==> src/rtl/ram_arb_pkg.sv <==
// Shared types and constants for the two-requester RAM arbiter.
package ram_arb_pkg;

    typedef enum logic [1:0] {
        IDLE  = 2'd0,
        GNT_A = 2'd1,
        GNT_B = 2'd2
    } arb_state_t;

    localparam logic OWN_A = 1'b0;
    localparam logic OWN_B = 1'b1;

    function automatic int burst_cnt_w(input int max_burst);
        return $clog2(max_burst + 1);
    endfunction

endpackage

==> src/rtl/ram_arbiter_if.sv <==
// Requester-side bundle: access request fields in, grant and read return out.
interface ram_arbiter_if #(
    parameter int ADDR_W = 8,
    parameter int DATA_W = 8
);
    logic              req;
    logic              we;
    logic [ADDR_W-1:0] addr;
    logic [DATA_W-1:0] wdata;
    logic              gnt;
    logic              rvalid;
    logic [DATA_W-1:0] rdata;

    modport master (output req, we, addr, wdata, input gnt, rvalid, rdata);
    modport slave  (input req, we, addr, wdata, output gnt, rvalid, rdata);
endinterface

==> src/rtl/ram_rd_tag_pipe.sv <==
// Shift register of {valid, owner} that follows each RAM read to its data beat.
module ram_rd_tag_pipe
    import ram_arb_pkg::*;
#(
    parameter int RD_LAT = 2
) (
    input  logic sys_clk,
    input  logic sys_rst_n,
    input  logic in_valid,
    input  logic in_owner,
    output logic out_valid,
    output logic out_owner
);

    logic [RD_LAT-1:0] valid_sr;
    logic [RD_LAT-1:0] owner_sr;

    always_ff @(posedge sys_clk or negedge sys_rst_n) begin
        if (!sys_rst_n) begin
            valid_sr <= '0;
            owner_sr <= {RD_LAT{OWN_A}};
        end else begin
            valid_sr[0] <= in_valid;
            owner_sr[0] <= in_owner;
            for (int i = 1; i < RD_LAT; i++) begin
                valid_sr[i] <= valid_sr[i-1];
                owner_sr[i] <= owner_sr[i-1];
            end
        end
    end

    assign out_valid = valid_sr[RD_LAT-1];
    assign out_owner = owner_sr[RD_LAT-1];

endmodule

==> src/rtl/ram_arbiter.sv <==
// Round-robin, burst-limited arbiter sharing one single-port RAM between A and B.
// Define ARB_FIXED_PRIO_EN for fixed A priority (A unlimited, B may starve).
//
// state | meaning
// IDLE  | no owner; pick next side (one-cycle gap on every handover)
// GNT_A | A owns the RAM; each cycle with a_req high issues one access
// GNT_B | B owns the RAM; each cycle with b_req high issues one access
module ram_arbiter
    import ram_arb_pkg::*;
#(
    parameter int ADDR_W    = 8,
    parameter int DATA_W    = 8,
    parameter int RD_LAT    = 2,
    parameter int MAX_BURST = 4
) (
    input  logic              sys_clk,
    input  logic              sys_rst_n,
    ram_arbiter_if.slave      a,
    ram_arbiter_if.slave      b,
    output logic              ram_wr_en,
    output logic              ram_rd_en,
    output logic [ADDR_W-1:0] ram_addr,
    output logic [DATA_W-1:0] ram_wdata,
    input  logic [DATA_W-1:0] ram_rdata
);

    localparam int            CW   = burst_cnt_w(MAX_BURST);
    localparam logic [CW-1:0] BMAX = CW'(MAX_BURST);

`ifdef ARB_FIXED_PRIO_EN
    localparam bit FIXED_PRIO = 1'b1;
`else
    localparam bit FIXED_PRIO = 1'b0;
`endif

    arb_state_t    state;
    logic          last_owner;
    logic          cmd_owner;
    logic [CW-1:0] bcnt;
    logic [CW-1:0] bcnt_inc;
    logic          tie_to_a;
    logic          tag_valid;
    logic          tag_owner;

    // Count saturates so an uncontested owner keeps streaming without a gap.
    always_comb begin
        bcnt_inc = (bcnt == BMAX) ? BMAX : bcnt + CW'(1);
    end

    assign tie_to_a = FIXED_PRIO || (last_owner == OWN_B);

    always_ff @(posedge sys_clk or negedge sys_rst_n) begin
        if (!sys_rst_n) begin
            state      <= IDLE;
            a.gnt      <= 1'b0;
            b.gnt      <= 1'b0;
            last_owner <= OWN_B;
            cmd_owner  <= OWN_A;
            bcnt       <= '0;
            ram_wr_en  <= 1'b0;
            ram_rd_en  <= 1'b0;
            ram_addr   <= '0;
            ram_wdata  <= '0;
        end else begin
            ram_wr_en <= 1'b0;
            ram_rd_en <= 1'b0;
            ram_addr  <= '0;
            ram_wdata <= '0;
            case (state)
                IDLE: begin
                    bcnt <= '0;
                    if (a.req && (!b.req || tie_to_a)) begin
                        state <= GNT_A;
                        a.gnt <= 1'b1;
                    end else if (b.req) begin
                        state <= GNT_B;
                        b.gnt <= 1'b1;
                    end
                end
                GNT_A: begin
                    if (!a.req) begin
                        state      <= IDLE;
                        a.gnt      <= 1'b0;
                        last_owner <= OWN_A;
                    end else begin
                        ram_wr_en <= a.we;
                        ram_rd_en <= !a.we;
                        ram_addr  <= a.addr;
                        ram_wdata <= a.we ? a.wdata : '0;
                        cmd_owner <= OWN_A;
                        bcnt      <= bcnt_inc;
                        if (!FIXED_PRIO && (bcnt_inc == BMAX) && b.req) begin
                            state      <= IDLE;
                            a.gnt      <= 1'b0;
                            last_owner <= OWN_A;
                        end
                    end
                end
                GNT_B: begin
                    if (!b.req) begin
                        state      <= IDLE;
                        b.gnt      <= 1'b0;
                        last_owner <= OWN_B;
                    end else begin
                        ram_wr_en <= b.we;
                        ram_rd_en <= !b.we;
                        ram_addr  <= b.addr;
                        ram_wdata <= b.we ? b.wdata : '0;
                        cmd_owner <= OWN_B;
                        bcnt      <= bcnt_inc;
                        if ((bcnt_inc == BMAX) && a.req) begin
                            state      <= IDLE;
                            b.gnt      <= 1'b0;
                            last_owner <= OWN_B;
                        end
                    end
                end
                default: begin
                    state <= IDLE;
                    a.gnt <= 1'b0;
                    b.gnt <= 1'b0;
                end
            endcase
        end
    end

    ram_rd_tag_pipe #(
        .RD_LAT (RD_LAT)
    ) u_tag_pipe (
        .sys_clk   (sys_clk),
        .sys_rst_n (sys_rst_n),
        .in_valid  (ram_rd_en),
        .in_owner  (cmd_owner),
        .out_valid (tag_valid),
        .out_owner (tag_owner)
    );

    assign a.rvalid = tag_valid && (tag_owner == OWN_A);
    assign b.rvalid = tag_valid && (tag_owner == OWN_B);
    assign a.rdata  = a.rvalid ? ram_rdata : '0;
    assign b.rdata  = b.rvalid ? ram_rdata : '0;

endmodule

==> src/flat_wrapper.sv <==
// flat-port wrapper written by rule: the top's interface ports become plain ports
module ram_arbiter_flat import ram_arb_pkg::*;
#(
    parameter int ADDR_W    = 8,
    parameter int DATA_W    = 8,
    parameter int RD_LAT    = 2,
    parameter int MAX_BURST = 4
)
  (sys_clk, sys_rst_n, ram_wr_en, ram_rd_en, ram_addr, ram_wdata, ram_rdata, a_req, a_we, a_addr, a_wdata, a_gnt, a_rvalid, a_rdata, b_req, b_we, b_addr, b_wdata, b_gnt, b_rvalid, b_rdata);
  ram_arbiter_if #(.ADDR_W(ADDR_W), .DATA_W(DATA_W)) a_i ();
  ram_arbiter_if #(.ADDR_W(ADDR_W), .DATA_W(DATA_W)) b_i ();
  input  logic sys_clk;
  input  logic sys_rst_n;
  output logic ram_wr_en;
  output logic ram_rd_en;
  output logic [ADDR_W-1:0] ram_addr;
  output logic [DATA_W-1:0] ram_wdata;
  input  logic [DATA_W-1:0] ram_rdata;
  input wire logic [$bits(a_i.req)-1:0] a_req;
  input wire logic [$bits(a_i.we)-1:0] a_we;
  input wire logic [$bits(a_i.addr)-1:0] a_addr;
  input wire logic [$bits(a_i.wdata)-1:0] a_wdata;
  output wire logic [$bits(a_i.gnt)-1:0] a_gnt;
  output wire logic [$bits(a_i.rvalid)-1:0] a_rvalid;
  output wire logic [$bits(a_i.rdata)-1:0] a_rdata;
  input wire logic [$bits(b_i.req)-1:0] b_req;
  input wire logic [$bits(b_i.we)-1:0] b_we;
  input wire logic [$bits(b_i.addr)-1:0] b_addr;
  input wire logic [$bits(b_i.wdata)-1:0] b_wdata;
  output wire logic [$bits(b_i.gnt)-1:0] b_gnt;
  output wire logic [$bits(b_i.rvalid)-1:0] b_rvalid;
  output wire logic [$bits(b_i.rdata)-1:0] b_rdata;
  assign a_i.req = a_req;
  assign a_i.we = a_we;
  assign a_i.addr = a_addr;
  assign a_i.wdata = a_wdata;
  assign a_gnt = a_i.gnt;
  assign a_rvalid = a_i.rvalid;
  assign a_rdata = a_i.rdata;
  assign b_i.req = b_req;
  assign b_i.we = b_we;
  assign b_i.addr = b_addr;
  assign b_i.wdata = b_wdata;
  assign b_gnt = b_i.gnt;
  assign b_rvalid = b_i.rvalid;
  assign b_rdata = b_i.rdata;
  ram_arbiter #(.ADDR_W(ADDR_W), .DATA_W(DATA_W), .RD_LAT(RD_LAT), .MAX_BURST(MAX_BURST)) u_core (.sys_clk(sys_clk), .sys_rst_n(sys_rst_n), .a(a_i), .b(b_i), .ram_wr_en(ram_wr_en), .ram_rd_en(ram_rd_en), .ram_addr(ram_addr), .ram_wdata(ram_wdata), .ram_rdata(ram_rdata));
endmodule
==> config.mk <==
export PLATFORM = asap7
export DESIGN_NAME = ram_arbiter_flat
export DESIGN_NICKNAME = d
export VERILOG_FILES = /design/src/rtl/ram_arb_pkg.sv /design/src/rtl/ram_arbiter_if.sv /design/src/rtl/ram_rd_tag_pipe.sv /design/src/rtl/ram_arbiter.sv /design/src/flat_wrapper.sv
export SDC_FILE = /design/constraint.sdc
export NUM_CORES = 1
export LEC_CHECK = 0
export BUFFER_PORTS_ARGS = -buffer_cell BUFx2_ASAP7_75t_R
export CAP_MARGIN = 20
export CORE_MARGIN = 1
export CORE_UTILIZATION = 51
export CORNER = BC
export CTS_CLUSTER_SIZE = 20
export DETAILED_ROUTE_END_ITERATION = 16
export PLACE_DENSITY = 0.86
export SLEW_MARGIN = 25
export SYNTH_ARGS = -nofsm -noshare
export SYNTH_HDL_FRONTEND = slang
export SYNTH_SLANG_ARGS = --single-unit
==> constraint.sdc <==
# times in ps, capacitances in fF
create_clock -name sys_clk -period 280 [get_ports sys_clk]
set_input_delay 84 -clock sys_clk [delete_from_list [all_inputs] [get_ports sys_clk]]
set_output_delay 84 -clock sys_clk [all_outputs]
set_load 2 [all_outputs]
==> asap7_excerpts/config.mk <==
# Some lines of asap7/config.mk
# A value set with ?= is a default, which the design's own settings replace.
export DONT_USE_CELLS          = *x1p*_ASAP7* *xp*_ASAP7*
export DONT_USE_CELLS          += SDF* ICG*
export MIN_ROUTING_LAYER       ?= M2
export MIN_CLK_ROUTING_LAYER   ?= M4
export MAX_ROUTING_LAYER       ?= M7
==> asap7_excerpts/tech.lef <==
# Some lines of asap7/lef/asap7_tech_1x_201209.lef
LAYER M1
  TYPE ROUTING ;
  DIRECTION VERTICAL ;
  PITCH 0.036 ;
  WIDTH 0.018 ;
END M1
LAYER M2
  TYPE ROUTING ;
  DIRECTION HORIZONTAL ;
  WIDTH 0.018 ;
  PITCH 0.045 0.036 ;
END M2
LAYER M3
  TYPE ROUTING ;
  DIRECTION VERTICAL ;
  PITCH 0.036 ;
  WIDTH 0.018 ;
END M3
LAYER M4
  TYPE ROUTING ;
  DIRECTION HORIZONTAL ;
  PITCH 0.048 ;
  WIDTH 0.024 ;
END M4
LAYER M5
  TYPE ROUTING ;
  DIRECTION VERTICAL ;
  PITCH 0.048 ;
  WIDTH 0.024 ;
END M5
LAYER M6
  TYPE ROUTING ;
  DIRECTION HORIZONTAL ;
  PITCH 0.064 ;
  WIDTH 0.032 ;
END M6
LAYER M7
  TYPE ROUTING ;
  DIRECTION VERTICAL ;
  PITCH 0.064 ;
  WIDTH 0.032 ;
  TYPE ROUTING ;
  DIRECTION VERTICAL ;
END M7
# Some lines of asap7/lef/asap7sc7p5t_28_R_1x_220121a.lef
SITE asap7sc7p5t
  CLASS CORE ;
  SIZE 0.054 BY 0.270 ;
END asap7sc7p5t
==> asap7_excerpts/setRC.tcl <==
# Some lines of asap7/setRC.tcl
# Resistance in kohm and capacitance in fF, per um of wire. Final timing uses extracted values instead.
set_layer_rc -layer M2 -resistance 4.62311E-02 -capacitance 1.84542E-01
set_layer_rc -layer M3 -resistance 3.63251E-02 -capacitance 1.53955E-01
set_layer_rc -layer M4 -resistance 2.03083E-02 -capacitance 1.89434E-01
set_layer_rc -layer M5 -resistance 1.93005E-02 -capacitance 1.71593E-01
set_layer_rc -layer M6 -resistance 1.18619E-02 -capacitance 1.76146E-01
set_layer_rc -layer M7 -resistance 1.25311E-02 -capacitance 1.47030E-01
set_wire_rc -signal -resistance 3.23151E-02 -capacitance 1.73323E-01
set_wire_rc -clock -resistance 5.13971E-02 -capacitance 1.44549E-01
==> asap7_excerpts/cells.lib <==
/* Excerpt of the cell library that the flow read, with its values unchanged. It holds, for a
   selection of cell families, the type with the most instances after synthesis (run 1). Some cells
   of the worst setup path after layout (run 1) are included. Delay tables are given for some arcs
   of that path. Further tables are examples, with their first few index points only. All files have
   the units and conditions of the first. Other cells, attributes and tables are omitted. */
/* asap7/lib/NLDM/asap7sc7p5t_AO_RVT_FF_nldm_211120.lib.gz */
library (asap7sc7p5t_AO_RVT_FF_nldm_211120) {
  delay_model : table_lookup;
  capacitive_load_unit (1,ff);
  leakage_power_unit : "1pW";
  time_unit : "1ps";
  voltage_unit : "1V";
  nom_temperature : 0;
  nom_voltage : 0.77;
  operating_conditions (PVT_0P77V_0C) {
    process : 1;
    temperature : 0;
    voltage : 0.77;
  }
  power_lut_template (power_template_7x7_x1) {
    variable_1 : input_transition_time;
    variable_2 : total_output_net_capacitance;
  }
  cell (AO32x1_ASAP7_75t_R) {
    area : 0.11664;
    leakage_power () {
      value : 81.0493;
    }
    pin (Y) {
      direction : output;
      function : "(A1 * A2 * A3) + (B1 * B2)";
      internal_power () {
        related_pin : "B2";
        when : "(!A1 * !A2 * !A3 * B1)";
        rise_power (power_template_7x7_x1) {
          index_1 ("5, 10, 20");
          index_2 ("0.72, 1.44, 2.88");
          values ( \
            "0.130127, 0.134861, 0.140233", \
            "0.126424, 0.130827, 0.136158", \
            "0.122802, 0.124407, 0.130467" \
          );
        }
      }
    }
    pin (A1) {
      direction : input;
      capacitance : 0.555933;
      rise_capacitance : 0.551033;
      fall_capacitance : 0.555933;
    }
    pin (A2) {
      direction : input;
      capacitance : 0.469737;
      rise_capacitance : 0.469737;
      fall_capacitance : 0.466388;
    }
    pin (A3) {
      direction : input;
      capacitance : 0.517448;
      rise_capacitance : 0.517448;
      fall_capacitance : 0.513832;
    }
    pin (B1) {
      direction : input;
      capacitance : 0.485909;
      rise_capacitance : 0.485159;
      fall_capacitance : 0.485909;
    }
    pin (B2) {
      direction : input;
      capacitance : 0.443089;
      rise_capacitance : 0.443089;
      fall_capacitance : 0.437955;
    }
  }
}
/* asap7/lib/NLDM/asap7sc7p5t_INVBUF_RVT_FF_nldm_220122.lib.gz */
library (asap7sc7p5t_INVBUF_RVT_FF_nldm_211120) {
  lu_table_template (delay_template_7x7_x1) {
    variable_1 : input_net_transition;
    variable_2 : total_output_net_capacitance;
  }
  cell (BUFx2_ASAP7_75t_R) {
    area : 0.0729;
    pin (Y) {
      direction : output;
      function : "A";
      timing () {
        related_pin : "A";
        timing_sense : positive_unate;
        timing_type : combinational;
        cell_fall (delay_template_7x7_x1) {
          index_1 ("5, 10, 20, 40, 80, 160, 320");
          index_2 ("1.44, 2.88, 5.76, 11.52, 23.04, 46.08, 92.16");
          values ( \
            "13.3951, 15.6055, 19.421, 26.363, 39.8217, 66.6058, 120.096", \
            "15.033, 17.2451, 21.0313, 27.9712, 41.4448, 68.2199, 121.71", \
            "18.1586, 20.3794, 24.1683, 31.066, 44.5322, 71.325, 124.821", \
            "22.9131, 25.2633, 29.1814, 36.1697, 49.6531, 76.4239, 129.922", \
            "29.5341, 32.0679, 36.0939, 43.2757, 56.7233, 83.4518, 136.725", \
            "38.7051, 41.5085, 45.8997, 53.2235, 66.7106, 93.3994, 146.873", \
            "51.8613, 55.0698, 59.9474, 67.7138, 81.4166, 108.192, 161.789" \
          );
        }
      }
    }
    pin (A) {
      direction : input;
      capacitance : 0.577042;
      rise_capacitance : 0.577042;
      fall_capacitance : 0.576706;
    }
  }
  cell (INVx1_ASAP7_75t_R) {
    area : 0.04374;
    leakage_power () {
      value : 32.6162;
    }
    pin (Y) {
      direction : output;
      function : "!A";
    }
    pin (A) {
      direction : input;
      capacitance : 0.683716;
      rise_capacitance : 0.683678;
      fall_capacitance : 0.683716;
    }
  }
}
/* asap7/lib/NLDM/asap7sc7p5t_SIMPLE_RVT_FF_nldm_211120.lib.gz */
library (asap7sc7p5t_SIMPLE_RVT_FF_nldm_250407) {
  lu_table_template (delay_template_7x7) {
    variable_1 : input_net_transition;
    variable_2 : total_output_net_capacitance;
  }
  cell (AND2x2_ASAP7_75t_R) {
    area : 0.08748;
    cell_leakage_power : 91.3895;
    leakage_power () {
      value : 91.3895;
    }
    pin (Y) {
      direction : output;
      function : "(A * B)";
    }
    pin (A) {
      direction : input;
      capacitance : 0.565527;
      rise_capacitance : 0.565527;
      fall_capacitance : 0.554236;
    }
    pin (B) {
      direction : input;
      capacitance : 0.577011;
      rise_capacitance : 0.576139;
      fall_capacitance : 0.577011;
    }
  }
  cell (NOR2x1_ASAP7_75t_R) {
    area : 0.08748;
    pin (Y) {
      direction : output;
      function : "(!A * !B)";
      timing () {
        related_pin : "A";
        timing_sense : negative_unate;
        timing_type : combinational;
        cell_fall (delay_template_7x7) {
          index_1 ("5, 10, 20, 40, 80, 160, 320");
          index_2 ("0.72, 1.44, 2.88, 5.76, 11.52, 23.04, 46.08");
          values ( \
            "6.96654, 8.75091, 12.1944, 18.948, 32.341, 59.0431, 112.399", \
            "8.47459, 10.2766, 13.7406, 20.5226, 33.9263, 60.629, 113.963", \
            "10.7685, 13.0528, 16.8839, 23.7075, 37.1277, 63.8568, 117.242", \
            "13.8616, 16.8677, 21.8466, 29.9675, 43.6113, 70.3589, 123.718", \
            "18.0619, 21.9238, 28.4973, 39.1519, 55.9191, 83.3349, 136.721", \
            "23.8376, 28.8276, 37.3514, 51.4132, 73.4674, 107.691, 162.808", \
            "31.9482, 38.4618, 49.5851, 67.7862, 96.8577, 141.957, 211.3" \
          );
        }
      }
    }
    pin (A) {
      direction : input;
      capacitance : 1.08944;
      rise_capacitance : 1.05275;
      fall_capacitance : 1.08944;
    }
    pin (B) {
      direction : input;
      capacitance : 1.10419;
      rise_capacitance : 1.10419;
      fall_capacitance : 1.10223;
    }
  }
}
/* asap7/lib/NLDM/asap7sc7p5t_SEQ_RVT_FF_nldm_220123.lib */
library (asap7sc7p5t_SEQ_RVT_FF_nldm_220123) {
  lu_table_template (delay_template_7x7) {
    variable_1 : input_net_transition;
    variable_2 : total_output_net_capacitance;
  }
  power_lut_template (passive_power_template_7x1) {
    variable_1 : input_transition_time;
  }
  cell (DFFASRHQNx1_ASAP7_75t_R) {
    area : 0.37908;
    leakage_power () {
      value : 190.671;
    }
    pin (QN) {
      direction : output;
      function : "IQN";
      timing () {
        related_pin : "CLK";
        timing_sense : non_unate;
        timing_type : rising_edge;
        cell_rise (delay_template_7x7) {
          index_1 ("5, 10, 20, 40, 80, 160, 320");
          index_2 ("0.72, 1.44, 2.88, 5.76, 11.52, 23.04, 46.08");
          values ( \
            "36.9439, 40.4758, 46.3054, 55.9834, 72.4464, 103.23, 163.707", \
            "38.459, 42.001, 47.8334, 57.5094, 74.0094, 104.727, 165.441", \
            "41.1668, 44.7092, 50.5411, 60.2201, 76.7139, 107.432, 168.159", \
            "45.1073, 48.6359, 54.4694, 64.1477, 80.6348, 111.372, 172.001", \
            "50.24, 53.786, 59.6159, 69.2883, 85.7843, 116.456, 177.253", \
            "56.9003, 60.432, 66.263, 75.9417, 92.3965, 123.158, 183.723", \
            "64.9872, 68.507, 74.3301, 83.9773, 100.474, 131.281, 191.669" \
          );
        }
      }
    }
    pin (CLK) {
      direction : input;
      capacitance : 0.503152;
      rise_capacitance : 0.503152;
      fall_capacitance : 0.502958;
      internal_power () {
        when : "(!D * !RESETN * !SETN * !QN)";
        rise_power (passive_power_template_7x1) {
          index_1 ("5, 10, 20");
          values ( \
            "0.3345, 0.32966, 0.324972" \
          );
        }
      }
    }
    pin (D) {
      direction : input;
      capacitance : 0.623429;
      rise_capacitance : 0.623429;
      fall_capacitance : 0.620511;
    }
    pin (RESETN) {
      direction : input;
      capacitance : 0.802909;
      rise_capacitance : 0.802909;
      fall_capacitance : 0.800303;
    }
    pin (SETN) {
      direction : input;
      capacitance : 1.16446;
      rise_capacitance : 1.16211;
      fall_capacitance : 1.16446;
    }
    ff (IQN,IQNN) {
      clear : "!SETN";
      clocked_on : "CLK";
      next_state : "!D";
      preset : "!RESETN";
    }
  }
}
# ---- Cells and area after synthesis (run 1), for the excerpt's cell types
# cell_type count area_um2
set synth_cell_usage {}
lappend synth_cell_usage {DFFASRHQNx1 31 11.751}
lappend synth_cell_usage {INVx1 30 1.312}
lappend synth_cell_usage {AO32x1 18 2.100}
lappend synth_cell_usage {AND2x2 12 1.050}
lappend synth_cell_usage {NOR2x1 4 0.350}
lappend synth_cell_usage {BUFx2 3 0.219}
lappend synth_cell_usage {{types not in the excerpt (21)} 52 5.570}
lappend synth_cell_usage {{all cells} 150 22.351}

# ---- Cell delays on the worst setup path of the routed design (run 1)
# Extracted parasitics: loads include the wires, and delays are computed at the effective capacitance, not at the whole load.
dict set report layout_path_start {
  path_type {register to output}
  launch_clock_arrival_ps 34.8
}
# cell_type pins edge_in_out wire_delay_in_ps in_slew_ps fanout load_cap_fF arc_delay_ps
set layout_arcs {}
lappend layout_arcs {DFFASRHQNx1 {CLK -> QN} {rise -> rise} 0.0 18.4 10 7.65 64.7}
lappend layout_arcs {NOR2x1 {A -> Y} {rise -> fall} 1.1 56.4 9 6.18 34.6}
lappend layout_arcs {AND2x2 {B -> Y} {fall -> fall} 0.6 44.4 1 0.82 23.3}
lappend layout_arcs {BUFx2 {A -> Y} {fall -> fall} 0.1 6.9 1 2.17 15.1}
dict set report layout_path_end {
  arrival_ps 174.3
  required_ps 196.0
  path_slack_ps 21.7
}

==> flow_summary.json, run 1 <==
{
  "first_pass_iters": 3,
  "grt_pass1_wl_um": 773,
  "path_delay_family": "flip-flops",
  "drt-total-wl_um": 483,
  "finalClockSkew_ps": 3.52,
  "fillers": 238,
  "worst-path-buf-inv": 1,
  "async_flop_share": 1.00,
  "tns_ps": 0,
  "synth.area.top_cells": "DFFASRHQNx1 (53%), AO32x1 (9.4%), INVx1 (5.9%), AND2x2 (4.7%), AND3x1 (4.3%)",
  "cp_slowest_cell": "DFFASRHQNx1",
  "critPathLaunchType": "flop",
  "yosys-top-cells-count": "DFFASRHQNx1 (31), INVx1 (30), AO32x1 (18), AND2x2 (12), AND3x1 (11)",
  "timing.fmax_ghz": 3.87,
  "rows": 24,
  "ant_nets": 0,
  "critPathMaxStageDelay_ps": 65,
  "synth_warnings": 1,
  "cts-root-buf": "BUFx2",
  "grt_pass1_vias": 1737,
  "drv_slew": 0,
  "relSlewSlack": 0.659,
  "nets": 308,
  "maxCapViolations": 0,
  "cts_made_buffers": 5,
  "postCtsSetupBuffers": 0,
  "drt_iter0_drc": 32,
  "syn2layout_area_growth_pct": 38.7,
  "whs_ps": 30.6,
  "rsz0062_at_grt": "false",
  "setup_viol": 0,
  "cp-end-kind": "output port",
  "grt_use_total": 0.0802,
  "ios": 84,
  "portBuffers": 83,
  "synth_top_area_share": 0.526,
  "min_period_over_period": 0.923,
  "wl_m2_um": 158,
  "overflow": 0,
  "ys_seq_elements": 31,
  "hpwl_um": 378,
  "p_leak_nw": 14.9,
  "clkTransAtPathRegs_ps": 18,
  "cts.sinks": 31,
  "multi_input_area_um2": 8.27,
  "synth_seq_area_share": 0.526,
  "insertion_delay_ps": 36,
  "hold_viol": 0,
  "tightest_slew_ps": 109,
  "die_w_um": 8.62,
  "cts_tree": "done",
  "p_per_area_mw_per_mm2": 19400,
  "synth_area_um2": 22.4,
  "route.m4.wl_um": 67,
  "synth_flop_cell": "DFFASRHQNx1",
  "peakVddDrop_mv": 3.90,
  "start_util": 0.524,
  "critPathRequiredTime_ps": 196,
  "core_um2": 42.7,
  "clockBufferDepth": 2,
  "regArea_um2": 11.8,
  "dieArea_um2": 74.3,
  "layout_min_cycle_time_ps": 258,
  "htree_levels": 2,
  "antenna_cells": 0,
  "crit_fanout": 10,
  "die_y_um": 8.62,
  "drc": 0,
  "hold_path_class": "flop to flop",
  "worstPathArrival_ps": 174,
  "vias": 1846,
  "path_cells": "NOR2x1 -> AND2x2 -> BUFx2",
  "gp_congestion": 0.513,
  "final_layout_size_suffix_gt1_frac": 0.456,
  "syn_inst": 150,
  "status": "completed",
  "synth_top_area_cell": "DFFASRHQNx1",
  "routed_via_density": 5.94,
  "yosysUniqueCellTypes": 27,
  "grt_max_degree": 32,
  "postCtsHoldBufs": 0,
  "wl_m3_um": 222,
  "syn_avg_cell_area_um2": 0.149,
  "worstSetupPathType": "flop to output port",
  "ctsResizeCount": 0,
  "synthMostInstantiatedCell": "DFFASRHQNx1",
  "routedWlPerCell_um": 1.55
}
[area by class of cell]
cell class | instances | area share
flip-flops and latches | 31 | 0.379
multi-input cells | 78 | 0.267
repair buffers | 83 | 0.195
inverters | 32 | 0.0461
well taps | 48 | 0.0452
tie cells | 31 | 0.0437
clock buffers | 8 | 0.0240
[routing by layer]
layer / share of wire / GRT usage
M2: 0.33 / 0.169
M3: 0.46 / 0.148
M7: 0 / 0
M5: 0.072 / 0.0428
M6: 0 / 0
M4: 0.14 / 0.0376
[report_power, final]
group	internal, mW	leakage, nW	switching (mW)
logic	0.130	11.0	0.122
clock network	0.0569	0.533	0.0530
registers	0.194	3.32	0.0445
[cells by family (layout without fill, tap and decap cells)]
| logic type | after synthesis | after routing | share of synthesized area |
|---|---|---|---|
| buffers and inverters | 40 | 123 | 0.102 |
| AOI/OAI and AO/OA | 39 | 39 | 0.203 |
| other | 1 | 31 | 0.00196 |
| and+or+nand+nor | 38 | 38 | 0.160 |
| xor gates and xnor gates | 1 | 1 | 0.00718 |
| DFF | 31 | 31 | 0.526 |
[path summary, 6_finish.rpt]
path                            cells past startpoint  slack [ps]                            end                          start
worst max-delay path                                3          22                     b_rdata[6]  u_core.u_tag_pipe.owner_sr[1]
worst min-delay path                                1          31  u_core.u_tag_pipe.owner_sr[1]  u_core.u_tag_pipe.owner_sr[0]
worst max register to register                      3         108            u_core.ram_wdata[6]                u_core.state[1]
worst min register to register                      1          31  u_core.u_tag_pipe.owner_sr[1]  u_core.u_tag_pipe.owner_sr[0]
max in group asynchronous                           1         168              u_core.last_owner                      sys_rst_n
min in group asynchronous                           1          59                   u_core.a.gnt                      sys_rst_n
[worst reg2reg max path, stage by stage, from the launching register on]
cell         delay (ps)
DFFASRHQNx1          68
INVx2                24
AND3x1               37
AO32x1               27
[stage by stage]
step	power [mW]	setup slack, ps	cell area [um^2]	utilization	std cells
4_1_cts	0.602	22.6	31.0	0.726	311
3_3_place_gp	0.491	65.9	30.3	0.709	303
2_1_floorplan	0.442	87.5	23.7	-	180
5_1_grt	0.620	13.8	31.0	0.726	311
6_report	0.601	21.7	31.0	0.726	311
3_5_place_dp	0.495	63.6	30.3	0.709	303
[sequential cells by signal, summed over array words and instances (netlist names)]
signal and flops:
u_core.ram_addr 8, u_core.ram_wdata 8, u_core.bcnt 3, u_core.state 2, u_core.u_tag_pipe.owner_sr 2, u_core.u_tag_pipe.valid_sr 2, u_core.a.gnt 1, u_core.b.gnt 1
u_core.cmd_owner 1, u_core.last_owner 1, u_core.ram_rd_en 1, u_core.ram_wr_en 1
[placed cells by master (no fill, tap or decap), drive strengths merged]
master and n:
AND3 11, OA22 2, AO32 18, NAND2 5
TIEHI 31, AO22 1, OAI22 1, AND4 1
AO21 6, BUF 91, OA211 3, OAI21 3
INV 32, OA21 3, DFFASRHQN 31, AO222 1
XOR2 1, NOR2 4, OR3 1, AND2 16
AOI22 1
(Power assumes the default switching activity.)
==> run 2, diff against run 1 <==
--- a/config.mk
+++ b/config.mk
@@ -13,6 +13,7 @@
 export CTS_CLUSTER_SIZE = 20
 export DETAILED_ROUTE_END_ITERATION = 16
 export PLACE_DENSITY = 0.86
+export SKIP_CTS_REPAIR_TIMING = 1
 export SLEW_MARGIN = 25
 export SYNTH_ARGS = -nofsm -noshare
 export SYNTH_HDL_FRONTEND = slang
==> constraint.sdc (replaced) <==
# times in ps, capacitances in fF
create_clock -name sys_clk -period 280 [get_ports sys_clk]
set_input_delay 84 -clock sys_clk [delete_from_list [all_inputs] [get_ports sys_clk]]
set_output_delay 84 -clock sys_clk [all_outputs]
set_load 1 [all_outputs]
==> run 2 against run 1 <==
Against the previous run:
- via count fell by 0.92%
- flip-flop and latch count did not move
- hold slack got worse by 0.52 ps
- fmax rose by 0.75%
- setup slack improved by 1.9 ps
==> flow_summary.json, run 2 (synthesis results as in run 1) <==
{
  "placed_cell_area_um2": 30.3,
  "drt_iter0_drc": 28,
  "layout_common_cells": "BUFx2 (89), DFFASRHQNx1 (31), TIEHIx1 (31), INVx1 (30), AO32x1 (18)",
  "cts.sinks": 31,
  "critPathLaunchType": "flop",
  "ios": 84,
  "tns_ps": 0,
  "cts-root-buf": "BUFx2",
  "rsz0062_at_grt": "false",
  "fillers": 245,
  "routedWlPerCell_um": 1.54,
  "place_inst": 303,
  "worstPathArrival_ps": 172,
  "cts_tree": "done",
  "portBuffers": 83,
  "setup_ws_ps": 23.6,
  "status": "completed",
  "p_per_area_mw_per_mm2": 19100,
  "drv_slew": 0,
  "maxCapViolations": 0,
  "min_period_over_period": 0.916,
  "first_pass_iters": 4,
  "drc": 0,
  "hpwl_um": 381,
  "setup_viol": 0,
  "die_y_um": 8.62,
  "nets": 308,
  "core_um2": 42.7,
  "timing.fmax_ghz": 3.90,
  "tightest_slew_ps": 101,
  "drt-total-wl_um": 480,
  "clkTransAtPathRegs_ps": 21,
  "fin_util": 0.727,
  "grt_use_total": 0.0814,
  "layout_commonest_cell": "BUFx2",
  "start_util": 0.524,
  "finalClockSkew_ps": 2.57,
  "clockBufferDepth": 2,
  "antenna_cells": 0,
  "routed_via_density": 5.88,
  "overflow": 0,
  "gp_congestion": 0.513,
  "vias": 1829,
  "grt_pass1_wl_um": 783,
  "grt_pass1_vias": 1765,
  "critPathRequiredTime_ps": 196,
  "p_leak_nw": 14.9,
  "peakVddDrop_mv": 3.88,
  "hold_path_class": "flop to flop",
  "ant_nets": 0,
  "hold_viol": 0,
  "crit_fanout": 10,
  "fin_area_um2": 31.0,
  "worstSetupPathType": "flop to output port",
  "die_w_um": 8.62,
  "insertion_delay_ps": 36,
  "dp_slack_ps": 65.7,
  "top_regs": "u_core.ram_addr x8, u_core.ram_wdata x8, u_core.bcnt x3",
  "grt_max_degree": 32,
  "layout_min_cycle_time_ps": 256,
  "relSlewSlack": 0.684,
  "cp-end-kind": "output port",
  "htree_levels": 2,
  "dieArea_um2": 74.3,
  "cts_made_buffers": 5,
  "stdcell_count": 311,
  "rows": 24,
  "syn2layout_area_growth_pct": 38.9,
  "final_layout_size_suffix_gt1_frac": 0.456
}
==> run 2: changes by cell type in the layout (fill, tap and decap cells not counted) <==
cell    previous run  this run
BUFx2             90        89
BUFx8              0         2
BUFx12             1         0
==> run 2: worst max-delay path, stage by stage, from the launching register on <==
cell	delay (ps)
DFFASRHQNx1	65
NOR2x1	34
AND2x2	23
BUFx2	14
==> run 2: path summary, 6_finish.rpt <==
check | from | to | slack (ps) | depth (start not counted)
min in group asynchronous | sys_rst_n | u_core.a.gnt | 60 | 1
worst max-delay path | u_core.u_tag_pipe.owner_sr[1] | b_rdata[6] | 24 | 3
worst min-delay path | u_core.u_tag_pipe.owner_sr[0] | u_core.u_tag_pipe.owner_sr[1] | 30 | 1
worst max register to register | u_core.state[1] | u_core.ram_wdata[0] | 108 | 3
max in group asynchronous | sys_rst_n | u_core.last_owner | 171 | 1
worst min register to register | u_core.u_tag_pipe.owner_sr[0] | u_core.u_tag_pipe.owner_sr[1] | 30 | 1
==> run 2: cell type report <==
class                           count  area [um^2]  area share
Sequential cell                    31         11.8       0.379
Multi-Input combinational cell     78         8.27       0.266
Clock buffer                        8        0.787      0.0254
Tie cell                           31         1.36      0.0437
Timing Repair Buffer               83         6.05       0.195
Tap cell                           48         1.40      0.0451
Inverter                           32         1.43      0.0460
==> run 2: power by group <==
part,total [mW],internal (mW),switching (mW)
clock network,0.114,0.0604,0.0532
logic,0.240,0.129,0.110
registers,0.239,0.194,0.0447
==> run 2: layer usage <==
layer	routed length (um)	vias to the layer above	share of wire	GRT usage
M1	-	701	-	-
M2	159	927	0.33	0.174
M3	218	157	0.45	0.149
M4	67	44	0.14	0.0419
M5	34	0	0.071	0.0376
M6	0	0	0	0
M7	0	-	0	0
==> run 2: metrics by stage <==
step	power, mW	hold WS [ps]
floorplan	0.430	30.8
global placement	0.479	31.3
detailed placement	0.483	31.6
CTS	0.594	29.6
global route	0.612	30.4
finish	0.592	30.1
==> run 3, diff against run 2 <==
--- a/config.mk
+++ b/config.mk
@@ -7,12 +7,14 @@
 export LEC_CHECK = 0
 export BUFFER_PORTS_ARGS = -buffer_cell BUFx2_ASAP7_75t_R
 export CAP_MARGIN = 20
+export CORE_ASPECT_RATIO = 1.75
 export CORE_MARGIN = 1
-export CORE_UTILIZATION = 51
+export CORE_UTILIZATION = 43
 export CORNER = BC
 export CTS_CLUSTER_SIZE = 20
 export DETAILED_ROUTE_END_ITERATION = 16
-export PLACE_DENSITY = 0.86
+export GPL_ROUTABILITY_DRIVEN = 0
+export PLACE_DENSITY = 0.78
 export SKIP_CTS_REPAIR_TIMING = 1
 export SLEW_MARGIN = 25
 export SYNTH_ARGS = -nofsm -noshare
==> constraint.sdc (replaced) <==
# times in ps, capacitances in fF
create_clock -name sys_clk -period 235 [get_ports sys_clk]
set_input_delay 70.5 -clock sys_clk [delete_from_list [all_inputs] [get_ports sys_clk]]
set_output_delay 70.5 -clock sys_clk [all_outputs]
set_load 1 [all_outputs]
==> run 3 against run 2 <==
Against the previous run:
- clock power is 30% higher
- hold slack improved by 1.6 ps
- sequential share of layout area shrank 0.94 points
- sequential power grew 16%
- critical endpoint is now a_rdata[5]
- largest power group unchanged
- highest routed layer unchanged
- critical path type unchanged
- via count shrank 0.55%
- core utilization fell by 10 points
- first-iteration DRC count is 96% higher
- critical path depth unchanged
==> flow_summary.json, run 3 (synthesis results as in run 1) <==
{
  "dieArea_um2": 86.0,
  "status": "completed",
  "ant_nets": 0,
  "tns_ps": 0,
  "portBuffers": 83,
  "hold_path_class": "flop to flop",
  "ios": 84,
  "core_um2": 51.0,
  "min_from": "u_core.u_tag_pipe.owner_sr[0]",
  "final_layout_size_suffix_gt1_frac": 0.458,
  "placed_cell_area_um2": 31.0,
  "hpwl_um": 414,
  "die_y_um": 11.5,
  "finalClockSkew_ps": 2.77,
  "nets": 309,
  "cts-root-buf": "BUFx2",
  "cp-end-kind": "output port",
  "layout_common_cells": "BUFx2 (88), DFFASRHQNx1 (31), TIEHIx1 (31), INVx1 (30), AO32x1 (18)",
  "routedWlPerCell_um": 1.49,
  "grt_max_degree": 32,
  "critPathLaunchType": "flop",
  "top_regs": "u_core.ram_addr x8, u_core.ram_wdata x8, u_core.bcnt x3",
  "die_w_um": 7.45,
  "drv_slew": 0,
  "rows": 35,
  "worstSetupPathType": "flop to output port",
  "grt_pass1_wl_um": 818,
  "p_per_area_mw_per_mm2": 22700,
  "drc": 0,
  "layout_min_cycle_time_ps": 217,
  "p_leak_nw": 15.1,
  "whs_ps": 31.6,
  "clockBufferDepth": 2,
  "min_period_over_period": 0.924,
  "drt-total-wl_um": 499,
  "clkTransAtPathRegs_ps": 22,
  "reg2reg_to": "u_core.ram_wdata[3]",
  "maxCapViolations": 0,
  "peakVddDrop_mv": 8.32,
  "insertion_delay_ps": 37,
  "grt_use_total": 0.0736,
  "holdPathStages": 1,
  "place_inst": 326,
  "fillers": 271,
  "vias": 1819,
  "holdPathEnd": "u_core.u_tag_pipe.owner_sr[1]",
  "relSlewSlack": 0.677,
  "grt_pass1_vias": 1836,
  "antenna_cells": 0,
  "start_util": 0.438,
  "reg2reg_from": "u_core.state[0]",
  "cts_tree": "done",
  "timing.fmax_ghz": 4.61,
  "tightest_slew_ps": 104,
  "hold_viol": 0,
  "worstPathArrival_ps": 147,
  "setup_viol": 0,
  "cts_made_buffers": 5,
  "fin_util": 0.624,
  "routed_via_density": 5.45,
  "fin_area_um2": 31.8,
  "crit_fanout": 9,
  "htree_levels": 2,
  "overflow": 0,
  "layout_commonest_cell": "BUFx2",
  "critPathRequiredTime_ps": 165,
  "r2r_slack_ps": 66,
  "stdcell_count": 334,
  "r2r_cells": 3,
  "drt_iter0_drc": 55,
  "cts.sinks": 31,
  "rsz0062_at_grt": "false",
  "first_pass_iters": 4,
  "syn2layout_area_growth_pct": 42.4
}
-- run 3: cell count changes in the layout (fill, tap and decap cells not counted) --
cell,previous run,this run
INVx3,0,1
BUFx8,2,1
BUFx3,0,1
BUFx12,0,1
BUFx2,89,88
-- run 3: layer usage --
metal  routed length [um]  track usage  part of all wire
M2                    148        0.131              0.30
M3                    251        0.152              0.50
M4                     45       0.0259             0.090
M5                     54       0.0525              0.11
M6                      0            0                 0
M7                      0            0                 0
-- run 3: critical path: stages, from the launching register on --
cell and delay [ps]:
DFFASRHQNx1 47, INVx1 26, AND3x1 22, BUFx2 14
-- run 3: worst max-delay path by stage --
stage	start	to	slack [ps]	cells past startpoint
2_1_floorplan	u_core.u_tag_pipe.owner_sr[1]	b_rdata[0]	61	3
3_3_place_gp	ram_rdata[7]	a_rdata[7]	52	3
3_5_place_dp	b_req	u_core.ram_wdata[3]	51	4
4_1_cts	u_core.u_tag_pipe.valid_sr[1]	a_rdata[5]	17	3
5_1_grt	u_core.u_tag_pipe.valid_sr[1]	a_rdata[5]	11	3
6_report	u_core.u_tag_pipe.valid_sr[1]	a_rdata[5]	18	3
-- run 3: through the flow --
| stage | power [mW] | setup WS [ps] |
|---|---|---|
| after floorplan | 0.512 | 61.1 |
| after global placement | 0.577 | 51.7 |
| after detailed placement | 0.581 | 51.3 |
| after CTS | 0.726 | 17.3 |
| after global routing | 0.749 | 11.2 |
| final | 0.722 | 18.0 |
-- run 3: final cells by class --
class                      count  area (um^2)  share of cell area
sequential                    31         11.8               0.369
clock inverter                 1       0.0729             0.00229
multi-input combinational     78         8.27               0.260
timing repair buffer          84         6.14               0.193
clock buffer                   7        0.773              0.0243
tie                           31         1.36              0.0426
tap                           70         2.04              0.0641
inverter                      32         1.43              0.0449
-- run 3: report_power, final --
group | total (mW) | internal [mW] | leakage, nW | switching, mW
sequential | 0.278 | 0.231 | 3.32 | 0.0470
combinational | 0.296 | 0.157 | 11.1 | 0.139
clock | 0.148 | 0.0785 | 0.647 | 0.0696
